### src/rtl/imem_load_ctrl_pkg.sv
`default_nettype none
// ============================================================================
// Module      : imem_load_ctrl_pkg
// Description : Shared constants for the instruction-RAM load controller.
// Revision    : 1.0 - initial release
// ============================================================================
package imem_load_ctrl_pkg;

    localparam int          c_bytes_per_word = 4;
    localparam logic [31:0] c_halt_word      = 32'hFFFF_FFFF;

    localparam int             c_state_w  = 3;
    localparam logic [2:0]     c_st_idle    = 3'd0;
    localparam logic [2:0]     c_st_collect = 3'd1;
    localparam logic [2:0]     c_st_write   = 3'd2;
    localparam logic [2:0]     c_st_run     = 3'd3;
    localparam logic [2:0]     c_st_error   = 3'd4;

endpackage
`default_nettype wire

### src/rtl/imem_load_ctrl_byte_word_assembler.sv
`default_nettype none
// ============================================================================
// Module      : imem_load_ctrl_byte_word_assembler
// Description : Big-endian byte-to-word shift register with a byte counter.
// Revision    : 1.0 - initial release
// ============================================================================
module imem_load_ctrl_byte_word_assembler
    import imem_load_ctrl_pkg::*;
#(
    parameter int DATA_WIDTH = 8
) (
    input  logic                                   i_clk,
    input  logic                                   i_rst_n,
    input  logic                                   i_clear,
    input  logic                                   i_accept,
    input  logic                                   i_valid,
    input  logic [DATA_WIDTH-1:0]                  i_byte,
    output logic [c_bytes_per_word*DATA_WIDTH-1:0] o_word,
    output logic                                   o_word_ready
);

    localparam int c_word_w = c_bytes_per_word * DATA_WIDTH;

    logic [c_word_w-1:0] r_word;
    logic [1:0]          r_cnt;
    logic                w_take;

    // A clear in the same cycle as a byte drops that byte.
    assign w_take       = i_accept & i_valid & ~i_clear;
    assign o_word_ready = w_take & (r_cnt == 2'd3);
    assign o_word       = r_word;

    always_ff @(posedge i_clk or negedge i_rst_n) begin
        if (!i_rst_n) begin
            r_word <= '0;
            r_cnt  <= 2'd0;
        end else if (i_clear) begin
            r_word <= '0;
            r_cnt  <= 2'd0;
        end else if (w_take) begin
            r_word <= {r_word[c_word_w-DATA_WIDTH-1:0], i_byte};
            r_cnt  <= r_cnt + 2'd1;
        end
    end

endmodule
`default_nettype wire

### src/rtl/imem_load_ctrl.sv
`default_nettype none
// ============================================================================
// Module      : imem_load_ctrl
// Description : Loads a UART byte stream into instruction RAM, then hands the
//               RAM address port to the CPU fetch stage.
// Revision    : 1.0 - initial release
// ============================================================================
module imem_load_ctrl
    import imem_load_ctrl_pkg::*;
#(
    parameter int                                   ADDR_WIDTH = 12,
    parameter int                                   DATA_WIDTH = 8,
    parameter logic [c_bytes_per_word*DATA_WIDTH-1:0] HALT_WORD  = c_halt_word
) (
    input  logic                                   i_clk,
    input  logic                                   i_rst_n,
    input  logic                                   i_start_load,
    input  logic [DATA_WIDTH-1:0]                  i_rx_data,
    input  logic                                   i_rx_valid,
    input  logic [ADDR_WIDTH-1:0]                  i_cpu_addr,
    output logic                                   o_mem_we,
    output logic [ADDR_WIDTH-1:0]                  o_mem_addr,
    output logic [c_bytes_per_word*DATA_WIDTH-1:0] o_mem_wdata,
    output logic                                   o_cpu_stall,
    output logic                                   o_load_done,
    output logic                                   o_load_error,
    output logic [ADDR_WIDTH-2:0]                  o_word_count
);

    localparam int                    c_word_w   = c_bytes_per_word * DATA_WIDTH;
    localparam logic [ADDR_WIDTH-1:0] c_last_ptr = {{(ADDR_WIDTH-2){1'b1}}, 2'b00};
    localparam logic [ADDR_WIDTH-1:0] c_ptr_step = ADDR_WIDTH'(c_bytes_per_word);
    localparam logic [ADDR_WIDTH-2:0] c_cnt_one  = (ADDR_WIDTH-1)'(1);

    logic [c_state_w-1:0]  r_state;
    logic [c_state_w-1:0]  w_state_nxt;
    logic [ADDR_WIDTH-1:0] r_ptr;
    logic [ADDR_WIDTH-2:0] r_word_count;
    logic [c_word_w-1:0]   w_word;
    logic                  w_word_ready;
    logic                  w_accept;
    logic                  w_is_halt;
    logic                  w_at_last;

    // The byte arriving in the WRITE cycle already belongs to the next word.
    assign w_accept  = (r_state == c_st_collect) | (r_state == c_st_write);
    assign w_is_halt = (w_word == HALT_WORD);
    assign w_at_last = (r_ptr == c_last_ptr);

    imem_load_ctrl_byte_word_assembler #(
        .DATA_WIDTH (DATA_WIDTH)
    ) u_assembler (
        .i_clk        (i_clk),
        .i_rst_n      (i_rst_n),
        .i_clear      (i_start_load),
        .i_accept     (w_accept),
        .i_valid      (i_rx_valid),
        .i_byte       (i_rx_data),
        .o_word       (w_word),
        .o_word_ready (w_word_ready)
    );

    always_ff @(posedge i_clk or negedge i_rst_n) begin
        if (!i_rst_n) begin
            r_state <= c_st_idle;
        end else begin
            r_state <= w_state_nxt;
        end
    end

    always_comb begin
        w_state_nxt = r_state;
        case (r_state)
            c_st_idle:    w_state_nxt = c_st_idle;
            c_st_collect: if (w_word_ready) w_state_nxt = c_st_write;
            c_st_write: begin
                if (w_is_halt) begin
                    w_state_nxt = c_st_run;
                end else if (w_at_last) begin
                    w_state_nxt = c_st_error;
                end else begin
                    w_state_nxt = c_st_collect;
                end
            end
            c_st_run:     w_state_nxt = c_st_run;
            c_st_error:   w_state_nxt = c_st_error;
            default:      w_state_nxt = c_st_idle;
        endcase
        if (i_start_load) begin
            w_state_nxt = c_st_collect;
        end
    end

    always_ff @(posedge i_clk or negedge i_rst_n) begin
        if (!i_rst_n) begin
            r_ptr        <= '0;
            r_word_count <= '0;
        end else if (i_start_load) begin
            r_ptr        <= '0;
            r_word_count <= '0;
        end else if (r_state == c_st_write) begin
            r_word_count <= r_word_count + c_cnt_one;
            // The pointer stays on the last written word when the load ends.
            if (!w_is_halt && !w_at_last) begin
                r_ptr <= r_ptr + c_ptr_step;
            end
        end
    end

    assign o_mem_we     = (r_state == c_st_write);
    assign o_mem_addr   = (r_state == c_st_run) ? i_cpu_addr : r_ptr;
    assign o_mem_wdata  = w_word;
    assign o_cpu_stall  = (r_state != c_st_run);
    assign o_load_done  = (r_state == c_st_run);
    assign o_load_error = (r_state == c_st_error);
    assign o_word_count = r_word_count;

endmodule
`default_nettype wire

### config.mk
export PLATFORM = asap7
export DESIGN_NAME = imem_load_ctrl
export DESIGN_NICKNAME = d
export VERILOG_FILES = /design/src/rtl/imem_load_ctrl_pkg.sv /design/src/rtl/imem_load_ctrl_byte_word_assembler.sv /design/src/rtl/imem_load_ctrl.sv
export SDC_FILE = /design/constraint.sdc
export NUM_CORES = 1
export LEC_CHECK = 0
export ABC_AREA = 1
export BUFFER_PORTS_ARGS = -buffer_cell BUFx2_ASAP7_75t_R
export CAP_MARGIN = 20
export CORE_UTILIZATION = 59
export CORNER = BC
export CTS_BUF_LIST = BUFx16f_ASAP7_75t_R
export DETAILED_ROUTE_END_ITERATION = 7
export GPL_TIMING_DRIVEN = 1
export HOLD_SLACK_MARGIN = 15.0
export PLACE_DENSITY = 0.86
export SYNTH_ARGS = -nofsm -noshare
export SYNTH_HDL_FRONTEND = slang
export SYNTH_SLANG_ARGS = --single-unit
### constraint.sdc
# times in ps, capacitances in fF
create_clock -name i_clk -period 488 [get_ports i_clk]
set_clock_uncertainty 20 [all_clocks]
set_input_delay 97.6 -clock i_clk [delete_from_list [all_inputs] [get_ports i_clk]]
set_output_delay 97.6 -clock i_clk [all_outputs]
set_load 5 [all_outputs]
### Word level (Yosys, flattened, before mapping)

Cells that the tools add are included.
Widths: inputs -> output; s select.

| storage, ports and cells | value |
|---|---|
| register bits after elaboration | 60 |
| output and inout port bits | 59 |
| logic and storage cells | 44 |

| operators by class | value |
|---|---|
| add/subtract/negate cells | 3 |
| eq/ne operators | 9 |
| mux-type cells | 15 |
| bitwise gates (word level) | 5 |
| reductions and logical operators | 7 |

Operators by type and width:

| cell | count |
|---|---|
| $mux 32 | 2 |
| $mux 12 | 4 |
| $eq 32x32->1 const B | 1 |
| $mux 11 | 2 |
| $add 12x3->12 const B | 1 |
| $eq 12x12->1 const B | 1 |
| $mux 3 | 4 |
| $pmux 3 s4 | 1 |
| $add 11x1->11 const B | 1 |
| $eq 3x2->1 const B | 2 |
| $ne 3x2->1 const B | 2 |
| $reduce_bool 2->1 | 3 |
| $mux 2 | 2 |
| $and 1x1->1 | 3 |
| $eq 3x1->1 const B | 1 |
| $eq 3x3->1 const B | 1 |
| $add 2x1->2 const B | 1 |
| $eq 2x2->1 const B | 1 |
| $logic_not 1->1 | 2 |
| $reduce_and 2->1 | 1 |
| $logic_and 1x1->1 | 1 |
| $not 1->1 | 1 |
| $or 1x1->1 | 1 |

### Longest topological paths before layout

Gate-level depths: netlist of run 1.

| depth | value |
|---|---|
| depth after elaboration | 8 |
| gate-level depth with buffers | 11 |
| mapped depth without buffers | 9 |

### Modules after synthesis

Synthesis of run 1 repeated with hierarchy kept, for this count alone.

| second synthesis, totals | value |
|---|---|
| cell total of the unflattened synthesis | 393 |
| area, all modules | 51.351 µm² |

By module, submodules not included:

| module | times used | cells each | area each (µm²) | sequential area each (µm²) |
|---|---|---|---|---|
| imem_load_ctrl | 1 | 237 | 28.169 | 9.098 |
| imem_load_ctrl_byte_word_assembler | 1 | 156 | 23.182 | 12.889 |

### Worst setup path after synthesis of run 1

No wires, ideal clock.

| timing | value |
|---|---|
| path type | register -> output |
| start | register r_state[0] |
| end | output o_mem_addr[8] |
| arrival time | 165.8 ps |
| required time | 370.4 ps |
| setup slack | 204.6 ps |
| cell stages (with the launch flop) | 7 |
| path through | DFFASRHQNx1 INVx1 NAND2x1 NOR2x1 BUFx2 NOR2x1 AO21x1 |

| between the ends | value |
|---|---|
| cells in the longest elaborated chain, start to end | 2 |

RTL lines:

| what | RTL line | RTL |
|---|---|---|
| start: declaration | imem_load_ctrl.sv:35 | `logic [c_state_w-1:0] r_state;` |
| start signal: assignment | imem_load_ctrl.sv:65 | `r_state <= c_st_idle;` |
| start signal: assignment | imem_load_ctrl.sv:67 | `r_state <= w_state_nxt;` |
| $eq 3x2->1 | imem_load_ctrl.sv:111 | `assign o_mem_addr = (r_state == c_st_run) ? i_cpu_addr : r_ptr;` |
| $mux 12 | imem_load_ctrl.sv:111 |  |
| end: declaration | imem_load_ctrl.sv:22 | `output logic [ADDR_WIDTH-1:0] o_mem_addr,` |

No other way between the ends.

### Worst setup path in the final report of run 1

| timing | value |
|---|---|
| start | register r_state[0] |
| end | output o_mem_addr[11] |

The elaborated chain is that of the path after synthesis.

==> results_dict.tcl, run 1 <==
set metrics [dict create \
    post-route-min-period_ps 368 \
    setup.worst_path.end_class "output port" \
    timing_worst_setup_path_type "flop to output port" \
    r2r-end "r_ptr[11]$_DFFE_PN0P_" \
    clkTransAtPathRegs_ps 8 \
    p_leak_nw 28.1 \
    io-pin-count 83 \
    critical_path.endpoint "o_mem_addr[11]" \
    postCtsHoldBufs 0 \
    crit_cells 6 \
    placed_area_um2 55.4 \
    grt_pass1_wl_um 1450 \
    cpMaxStageDelayCell "NOR2x1" \
    reg2reg_depth 9 \
    slew_headroom_pct 30.5 \
    syn_avg_cell_area_um2 0.145 \
    fin_nets 481 \
    crit_fanout 22 \
    critPathLaunch "r_state[0]$_DFFE_PN0P_" \
    ys_types 32 \
    synthTopCellsByArea "DFFASRHQNx1 (47%), AO22x1 (8.7%), NOR2x1 (5.6%), INVx1 (5.4%), NAND2x1 (4.9%)" \
    synth_flop_cell "DFFASRHQNx1" \
    synthesis.area_um2 46.6 \
    numCtsBuffers 9 \
    die_h_um 10.9 \
    ff_latch_area_um2 22.0 \
    placementRows 32 \
    rsz0062_at_grt "false" \
    status "finished, final reports clean" \
    layout_commonest_cell "BUFx2" \
    multi_input_area_um2 20.3 \
    grt_max_degree 59 \
    clock_path_buffers 2 \
    fmax_ghz 2.72 \
    num_antenna_cells 0 \
    rrSetupSlack_ps 231 \
    path_buf_inv 2 \
    rr_startpoint "r_state[2]$_DFFE_PN0P_" \
    period_share_pct 75.3 \
    worstPathCellList "INVx1 > NAND2x1 > NOR2x1 > NOR2x1 > AO21x1 > BUFx2" \
    ctsResizeCount 0 \
    postCtsSetupBuffers 0 \
    initial_core_util_pct 60.9 \
    required_ps 370 \
    htreeDepth 3 \
    setup_violations 0 \
    slew_viol_final 0 \
    seq_area_frac_synth_pct 47.2 \
    grt_pass1_vias 3156 \
    yosysWarnings 1 \
    hpwl_um 661 \
    synth_seq_cells 58 \
    die_x_um 10.9 \
    final_layout_size_suffix_gt1_share_pct 27.1 \
    clock_latency_ps 37 \
    place_congestion 0.520 \
    wl_per_cell_um 1.67 \
    cp_top_family "simple AND/OR/NAND/NOR gates" \
    cts-root-buf "BUFx16f" \
    cts_tree "built" \
    design_area_um2 58.7 \
    slowest_delay_ps 59 \
    core_um2 76.5 \
    area_growth_syn_to_layout_pct 26.0 \
    hold_class "flop to flop" \
    clkSinkCount 58 \
    wl_um 878 \
    vias_per_cell 6.26 \
    cap_violations 0 \
    drtIter0Drc 33 \
    hold_viol_final 0 \
    dieArea_um2 119 \
    firstDrtPassIters 2 \
    cpMostUsedCell "NOR2x1" \
    grt_use_total_pct 9.39 \
    drt_drc_violations_left 0 \
    yosysTopAreaCellShare_pct 47.2 \
    worst_pin_slew_ps 222 \
    vdd_drop_max_mv 3.66 \
    io_buffers 82 \
    vias 3286 \
    ys_async_sr_fraction_pct 100 \
    utilization_pct 76.8 \
    antenna_left 0 \
    synth_top_cell_by_area "DFFASRHQNx1" \
    power_density_nw_per_um2 8980 \
    layout_common_cells "BUFx2 (82), INVx1 (58), DFFASRHQNx1 (58), TIEHIx1 (58), AO22x1 (31)" \
    final.fill_count 386 \
    grt-ovfl-total 0 \
    cp_data_arrival_time_ps 250 \
    syn_inst 322 \
    start_kind "flop" \
    tns_ps 0 \
    hold-worst-slack_ps 25.4 \
]
-- metrics by stage --
step	power (mW)	setup slack [ps]	instances
after floorplan	0.240	205	379
after detailed placement	0.270	160	510
after global routing	0.541	110	525
final	0.528	120	525
after global placement	0.267	166	510
after CTS	0.529	121	525
-- state kept, by name, summed over array words and instances (netlist names) --
signal              cells
r_state                 3
r_ptr                  10
o_word_count           11
u_assembler.r_cnt       2
u_assembler.o_word     32
-- worst min path at each step --
| stage | from | endpoint | slack, ps | cells after the start |
|---|---|---|---|---|
| 2_1_floorplan | r_ptr[9]$_DFFE_PN0P_ | r_ptr[9]$_DFFE_PN0P_ | 23 | 1 |
| 3_3_place_gp | r_ptr[9]$_DFFE_PN0P_ | r_ptr[9]$_DFFE_PN0P_ | 25 | 1 |
| 3_5_place_dp | r_ptr[9]$_DFFE_PN0P_ | r_ptr[9]$_DFFE_PN0P_ | 25 | 1 |
| 4_1_cts | r_ptr[9]$_DFFE_PN0P_ | r_ptr[9]$_DFFE_PN0P_ | 26 | 1 |
| 5_1_grt | r_ptr[9]$_DFFE_PN0P_ | r_ptr[9]$_DFFE_PN0P_ | 27 | 1 |
| 6_report | r_ptr[9]$_DFFE_PN0P_ | r_ptr[9]$_DFFE_PN0P_ | 25 | 1 |
-- metal layers --
| layer | track usage, % | wire length [um] |
|---|---|---|
| M5 | 3.51 | 35 |
| M2 | 18.9 | 293 |
| M4 | 3.44 | 95 |
| M3 | 20.0 | 453 |
| M6 | 0 | 0 |
| M7 | 0 | 0 |
-- cell type report --
class | instances | share of cell area [%]
repair buffers | 82 | 10.2
well taps | 64 | 3.18
clock inverters | 6 | 0.720
inverters | 62 | 4.77
flip-flops and latches | 58 | 37.4
multi-input cells | 186 | 34.5
tie cells | 58 | 4.32
clock buffers | 9 | 4.92
-- cell families after synthesis --
group,Yosys count,share of synthesized area (%)
AND/OR/NAND/NOR,104,22.5
AO/OA/AOI/OAI,79,19.9
buffers and inverters,77,9.26
flip-flops,58,47.2
XOR/XNOR,3,1.03
other,1,0.0939
-- power by group --
group | switching [mW] | internal (mW) | total (mW) | leakage, nW
Clock | 0.0872 | 0.172 | 0.259 | 3.21
Combinational | 0.0905 | 0.0414 | 0.132 | 19.0
Sequential | 0.0101 | 0.126 | 0.136 | 5.88
Total | 0.188 | 0.340 | 0.528 | 28.1
-- cells in the mapped netlist, types with 2 or more instances --
library cell	instances
INVx2	2
NOR3x1	2
BUFx2	10
AND2x2	3
NOR2x2	3
INVx3	2
OR4x1	9
OAI21x1	18
BUFx6f	2
NAND2x1	26
OA21x2	3
NAND3x1	7
AND3x1	13
OR2x2	3
XOR2x2	3
AO22x1	31
INVx1	58
AND2x4	2
AO21x1	15
DFFASRHQNx1	58
OR2x4	2
NOR2x1	30
NAND2x2	2
AOI21x1	10
Note: power is estimated with default switching activity, not from simulation.
==> run 2: changes to the inputs <==
ABC_AREA = 0   (was 1)
CORE_UTILIZATION = 55   (was 59)
PLACE_DENSITY = 0.81   (was 0.86)
clock period = 380 ps   (was 488 ps; I/O delays follow)
==> run 2 against run 1 <==
Compared with the run above: synthesized area is 2.5% lower; non-clock buffer count rose by 3; combinational power increased to 2.7 times the previous value; global-route usage decreased by 0.41 points; via count increased by 4.4%; critical endpoint is now o_mem_addr[4]; clock power increased by 29%; first-iteration DRC count is 100% higher; sequential share of layout area up 0.65 points; largest power group is now combinational cells; hold slack got worse by 3.3 ps; worst setup slack got worse by 79 ps; sequential power is 96% higher; routed wire length grew 0.80%; highest routed layer unchanged.
==> results_dict.tcl, run 2 <==
set metrics [dict create \
    design_area_um2 57.7 \
    drt_drc_violations_left 0 \
    ys_async_sr_fraction_pct 100 \
    placedCellCount 515 \
    setup_violations 0 \
    rrSetupSlack_ps 96 \
    postCtsHoldBufs 0 \
    clkTransAtPathRegs_ps 7 \
    crit_fanout 14 \
    hold_depth 1 \
    vdd_drop_max_mv 5.56 \
    yosysMostFrequentCell "INVx1" \
    ys_types 31 \
    hold-worst-slack_ps 22.0 \
    setup.worst_path.end_class "output port" \
    io_buffers 82 \
    hold_viol_final 0 \
    initial_core_util_pct 56.5 \
    power_density_nw_per_um2 16500 \
    layout_common_cells "BUFx2 (82), INVx1 (61), DFFASRHQNx1 (58), TIEHIx1 (58), NAND2x1 (42)" \
    antenna_left 0 \
    grt_use_total_pct 8.98 \
    io-pin-count 83 \
    multi_input_area_um2 19.1 \
    yosysWarnings 1 \
    vias 3432 \
    num_antenna_cells 0 \
    placed_area_um2 54.4 \
    syn_inst 326 \
    fmax_ghz 2.95 \
    critPathLaunch "r_state[0]$_DFFE_PN0P_" \
    firstDrtPassIters 4 \
    utilization_pct 71.8 \
    die_x_um 11.1 \
    wl_per_cell_um 1.67 \
    start_kind "flop" \
    postCtsSetupBuffers 0 \
    worst_pin_slew_ps 222 \
    core_um2 80.4 \
    grt_pass1_wl_um 1430 \
    hold_class "flop to flop" \
    area_growth_syn_to_layout_pct 27.1 \
    final_layout_size_suffix_gt1_share_pct 35.9 \
    ff_latch_area_um2 22.0 \
    tns_ps 0 \
    rsz0062_at_grt "false" \
    cts_tree "built" \
    die_h_um 11.1 \
    place_congestion 0.555 \
    p_total_uw 953 \
    synthTopCellsByArea "DFFASRHQNx1 (48%), OA211x2 (8.5%), NAND2x1 (8.1%), INVx1 (5.8%), AND3x1 (3.5%)" \
    p_leak_nw 29.5 \
    synthesis.area_um2 45.4 \
    vias_per_cell 6.46 \
    required_ps 284 \
    grt_pass1_vias 3273 \
    synth_flop_cell "DFFASRHQNx1" \
    grt-ovfl-total 0 \
    dieArea_um2 123 \
    post-route-min-period_ps 339 \
    post-place-ws_ps 79.4 \
    ctsResizeCount 0 \
    htreeDepth 3 \
    synth_seq_cells 58 \
    final.fill_count 442 \
    wl_um 885 \
    timing_worst_setup_path_type "flop to output port" \
    rr_startpoint "u_assembler.o_word[23]$_DFFE_PN0P_" \
    synth_common_cells "INVx1 (60), DFFASRHQNx1 (58), NAND2x1 (42)" \
    grt_max_degree 59 \
    critical_path.endpoint "o_mem_addr[4]" \
    cap_violations 0 \
    finalNonFillerCells 531 \
    fin_ws_ps 41.0 \
    synth_top_cell_by_area "DFFASRHQNx1" \
    clock_path_buffers 2 \
    clock_latency_ps 36 \
    seq_area_frac_synth_pct 48.4 \
    drtIter0Drc 67 \
    fin_nets 484 \
    reg2reg_depth 5 \
    layout_commonest_cell "BUFx2" \
    r2r-end "r_ptr[5]$_DFFE_PN0P_" \
    syn_avg_cell_area_um2 0.139 \
    cp_data_arrival_time_ps 243 \
    period_share_pct 89.2 \
    placementRows 33 \
    status "finished, final reports clean" \
    slew_viol_final 0 \
    slew_headroom_pct 30.7 \
    yosysTopAreaCellShare_pct 48.4 \
    clkSinkCount 58 \
    largest_reg_flops 32 \
    hpwl_um 641 \
    numCtsBuffers 9 \
    cts-root-buf "BUFx16f" \
]
==> run 2: cell types whose count changed after synthesis, moves of 5 or more <==
cell     previous run  this run
NAND3x1             7         2
OA211x2             0        33
XNOR2x2             0         5
AO22x1             31         0
AOI21x1            10         2
OR5x1               0         5
OR3x1               0         7
AND2x2              3        17
OAI21x1            18         5
AND3x1             13        18
NOR2x1             30         4
NAND2x1            26        42
AND4x1              0         7
==> run 2: metal layers <==
layer | wire length [um] | share of wire [%] | global-route usage, % | vias to the layer above
M1 | - | - | - | 1291
M2 | 310 | 35 | 19.0 | 1840
M3 | 435 | 49 | 18.1 | 241
M4 | 97 | 11 | 3.22 | 60
M5 | 41 | 4.6 | 3.82 | 0
M6 | 0 | 0 | 0 | 0
M7 | 0 | 0 | 0 | -
==> run 2: cell families (layout without fill, tap and decap cells) <==
group / after synthesis / in the layout / synth area share [%]
compound gates: 61 / 61 / 14.6
xor+xnor: 6 / 6 / 2.12
buf+inv: 79 / 161 / 9.56
flops: 58 / 58 / 48.4
other cells: 1 / 58 / 0.0963
simple gates: 121 / 121 / 25.2
==> run 2: cell type report <==
type | count | area share, %
clock inverters | 7 | 0.808
inverters | 60 | 4.55
clock buffers | 9 | 5.00
tie cells | 58 | 4.40
well taps | 66 | 3.33
repair buffers | 85 | 10.8
flip-flops and latches | 58 | 38.1
multi-input cells | 188 | 33.0
==> run 2: report_power, final <==
| part | switching [mW] | internal, mW | leakage [nW] | total [mW] |
|---|---|---|---|---|
| Clock | 0.113 | 0.222 | 3.23 | 0.335 |
| Sequential | 0.0442 | 0.222 | 6.07 | 0.266 |
| Combinational | 0.213 | 0.140 | 20.3 | 0.353 |
| Total | 0.370 | 0.583 | 29.5 | 0.953 |
==> run 2: worst min path at each step <==
stage	from	end	slack, ps
2_1_floorplan	r_ptr[6]$_DFFE_PN0P_	r_ptr[6]$_DFFE_PN0P_	20
4_1_cts	r_ptr[6]$_DFFE_PN0P_	r_ptr[6]$_DFFE_PN0P_	22
3_5_place_dp	r_ptr[6]$_DFFE_PN0P_	r_ptr[6]$_DFFE_PN0P_	22
3_3_place_gp	r_ptr[6]$_DFFE_PN0P_	r_ptr[6]$_DFFE_PN0P_	22
6_report	r_ptr[6]$_DFFE_PN0P_	r_ptr[6]$_DFFE_PN0P_	22
5_1_grt	r_ptr[6]$_DFFE_PN0P_	r_ptr[6]$_DFFE_PN0P_	23
==> run 2: worst max-delay path, cell delays in order, from the launching register on <==
cell,delay [ps]
DFFASRHQNx1,54
INVx1,22
AND3x1,46
INVx1,39
AO21x1,23
BUFx2,19
==> run 3: changes to the inputs <==
CORE_UTILIZATION = 34   (was 55)
PLACE_DENSITY = 0.55   (was 0.81)
==> run 3 against run 2 <==
Compared with the run above: sequential share of layout area down 0.28 points; largest power group unchanged; clock power down 3%; first-iteration DRC count up 43%; routed wire length up 5.8%; non-clock buffer count unchanged; clock-buffer cell count unchanged; sequential power about the same; power down 1.1%; critical path type unchanged; design area up 0.73%.
==> results_dict.tcl, run 3 (same netlist as run 2, synthesis figures left out) <==
set metrics [dict create \
    status "finished, final reports clean" \
    die_x_um 13.6 \
    postCtsSetupBuffers 0 \
    period_share_pct 89.7 \
    largest_reg_flops 32 \
    final.fill_count 732 \
    rsz0062_at_grt "false" \
    clock_latency_ps 37 \
    grt_use_total_pct 6.47 \
    cp_data_arrival_time_ps 245 \
    firstDrtPassIters 4 \
    setup_violations 0 \
    start_kind "flop" \
    area_growth_syn_to_layout_pct 28.0 \
    hpwl_um 679 \
    ctsResizeCount 0 \
    core_um2 130 \
    numCtsBuffers 9 \
    placementRows 42 \
    wl_m3_um 429 \
    finalNonFillerCells 549 \
    io_buffers 82 \
    clkTransAtPathRegs_ps 7 \
    route.m4.wl_um 63 \
    required_ps 284 \
    post-route-min-period_ps 341 \
    wl_per_cell_um 1.70 \
    die_h_um 13.6 \
    wl_m2_um 388 \
    grt_max_degree 59 \
    timing_worst_setup_path_type "flop to output port" \
    fin_nets 484 \
    grt-ovfl-total 0 \
    p_comb_share_pct 37.3 \
    clock_path_buffers 2 \
    cellInternalPower_uw 581 \
    place_congestion 0.540 \
    grt_pass1_vias 3170 \
    sw_frac_of_total_pct 38.4 \
    drtIter0Drc 96 \
    layout_commonest_cell "BUFx2" \
    worst_pin_slew_ps 197 \
    hold_viol_final 0 \
    vias 3325 \
    vdd_drop_max_mv 5.12 \
    clockPowerShare_pct 34.6 \
    slew_headroom_pct 38.4 \
    p_seq_share_pct 28.1 \
    htreeDepth 3 \
    io-pin-count 83 \
    wl_um 936 \
    setup.worst_path.end_class "output port" \
    hold_class "flop to flop" \
    tns_ps 0 \
    p_leak_nw 29.4 \
    initial_core_util_pct 34.8 \
    cts-root-buf "BUFx16f" \
    grt_pass1_wl_um 1500 \
    postCtsHoldBufs 0 \
    vias_per_cell 6.06 \
    cts_tree "built" \
    num_antenna_cells 0 \
    switching_power_uw 362 \
    cap_violations 0 \
    slew_viol_final 0 \
    placedCellCount 533 \
    clkSinkCount 58 \
    design_area_um2 58.1 \
    crit_fanout 14 \
    power_density_nw_per_um2 16200 \
    drt_drc_violations_left 0 \
    antenna_left 0 \
    final_layout_size_suffix_gt1_share_pct 35.3 \
    placed_area_um2 54.9 \
    p_total_uw 943 \
    layout_common_cells "BUFx2 (82), INVx1 (64), DFFASRHQNx1 (58), TIEHIx1 (58), NAND2x1 (42)" \
    dieArea_um2 184 \
    fmax_ghz 2.93 \
]
run 3: cell count changes in the layout (fill, tap and decap cells not counted):
cell / before / now
INVx4: 2 / 0
INVx1: 61 / 64
INVx2: 3 / 2
run 3: final timing paths:
| check | start | endpoint | slack (ps) | cells past startpoint |
|---|---|---|---|---|
| max | r_state[0]$_DFFE_PN0P_ | o_mem_addr[9] | 39 | 5 |
| min | r_ptr[6]$_DFFE_PN0P_ | r_ptr[6]$_DFFE_PN0P_ | 23 | 1 |
| max reg2reg | u_assembler.o_word[23]$_DFFE_PN0P_ | r_ptr[5]$_DFFE_PN0P_ | 91 | 5 |
| min reg2reg | r_ptr[6]$_DFFE_PN0P_ | r_ptr[6]$_DFFE_PN0P_ | 23 | 1 |
| max in group asynchronous | i_rst_n | r_ptr[10]$_DFFE_PN0P_ | 241 | 1 |
| min in group asynchronous | i_rst_n | o_word_count[9]$_DFFE_PN0P_ | 54 | 1 |
run 3: per-layer routing:
metal | vias up | GRT usage [%] | part of all wire (%)
M1 | 1291 | - | -
M2 | 1806 | 14.6 | 41
M3 | 168 | 12.1 | 46
M4 | 58 | 2.01 | 6.7
M5 | 2 | 3.30 | 5.8
M6 | 0 | 0 | 0
M7 | - | 0 | 0
run 3: critical path, cell delays in order, from the launching register on:
cell         delay (ps)
DFFASRHQNx1          54
INVx1                21
AND3x1               46
INVx1                40
AO21x1               23
BUFx2                19
run 3: power groups by stage:
stage,clock [mW],combinational (mW),sequential (mW)
after floorplan,0,0.281,0.260
after CTS,0.329,0.355,0.266
after detailed placement,0,0.354,0.268
final,0.326,0.352,0.265
after global placement,0,0.352,0.268
after global routing,0.338,0.369,0.269
run 3: cell type report:
cell class	count	area, um2	area share (%)
clock buffer	9	2.89	4.96
clock inverter	7	0.365	0.627
inverter	60	2.62	4.51
multi-input combinational	188	19.1	32.8
sequential	58	22.0	37.8
tap	84	2.45	4.21
tie	58	2.54	4.36
timing repair buffer	85	6.24	10.7
run 3: per-stage QoR:
stage | worst slack [ps] | utilization [%] | hold WS [ps]
CTS | 36.4 | 44.6 | 23.8
finish | 39.3 | 44.6 | 23.4
detailed placement | 75.8 | 42.1 | 23.4
global placement | 83.0 | 42.1 | 22.6
global route | 24.2 | 44.6 | 24.7
floorplan | 116 | - | 20.0
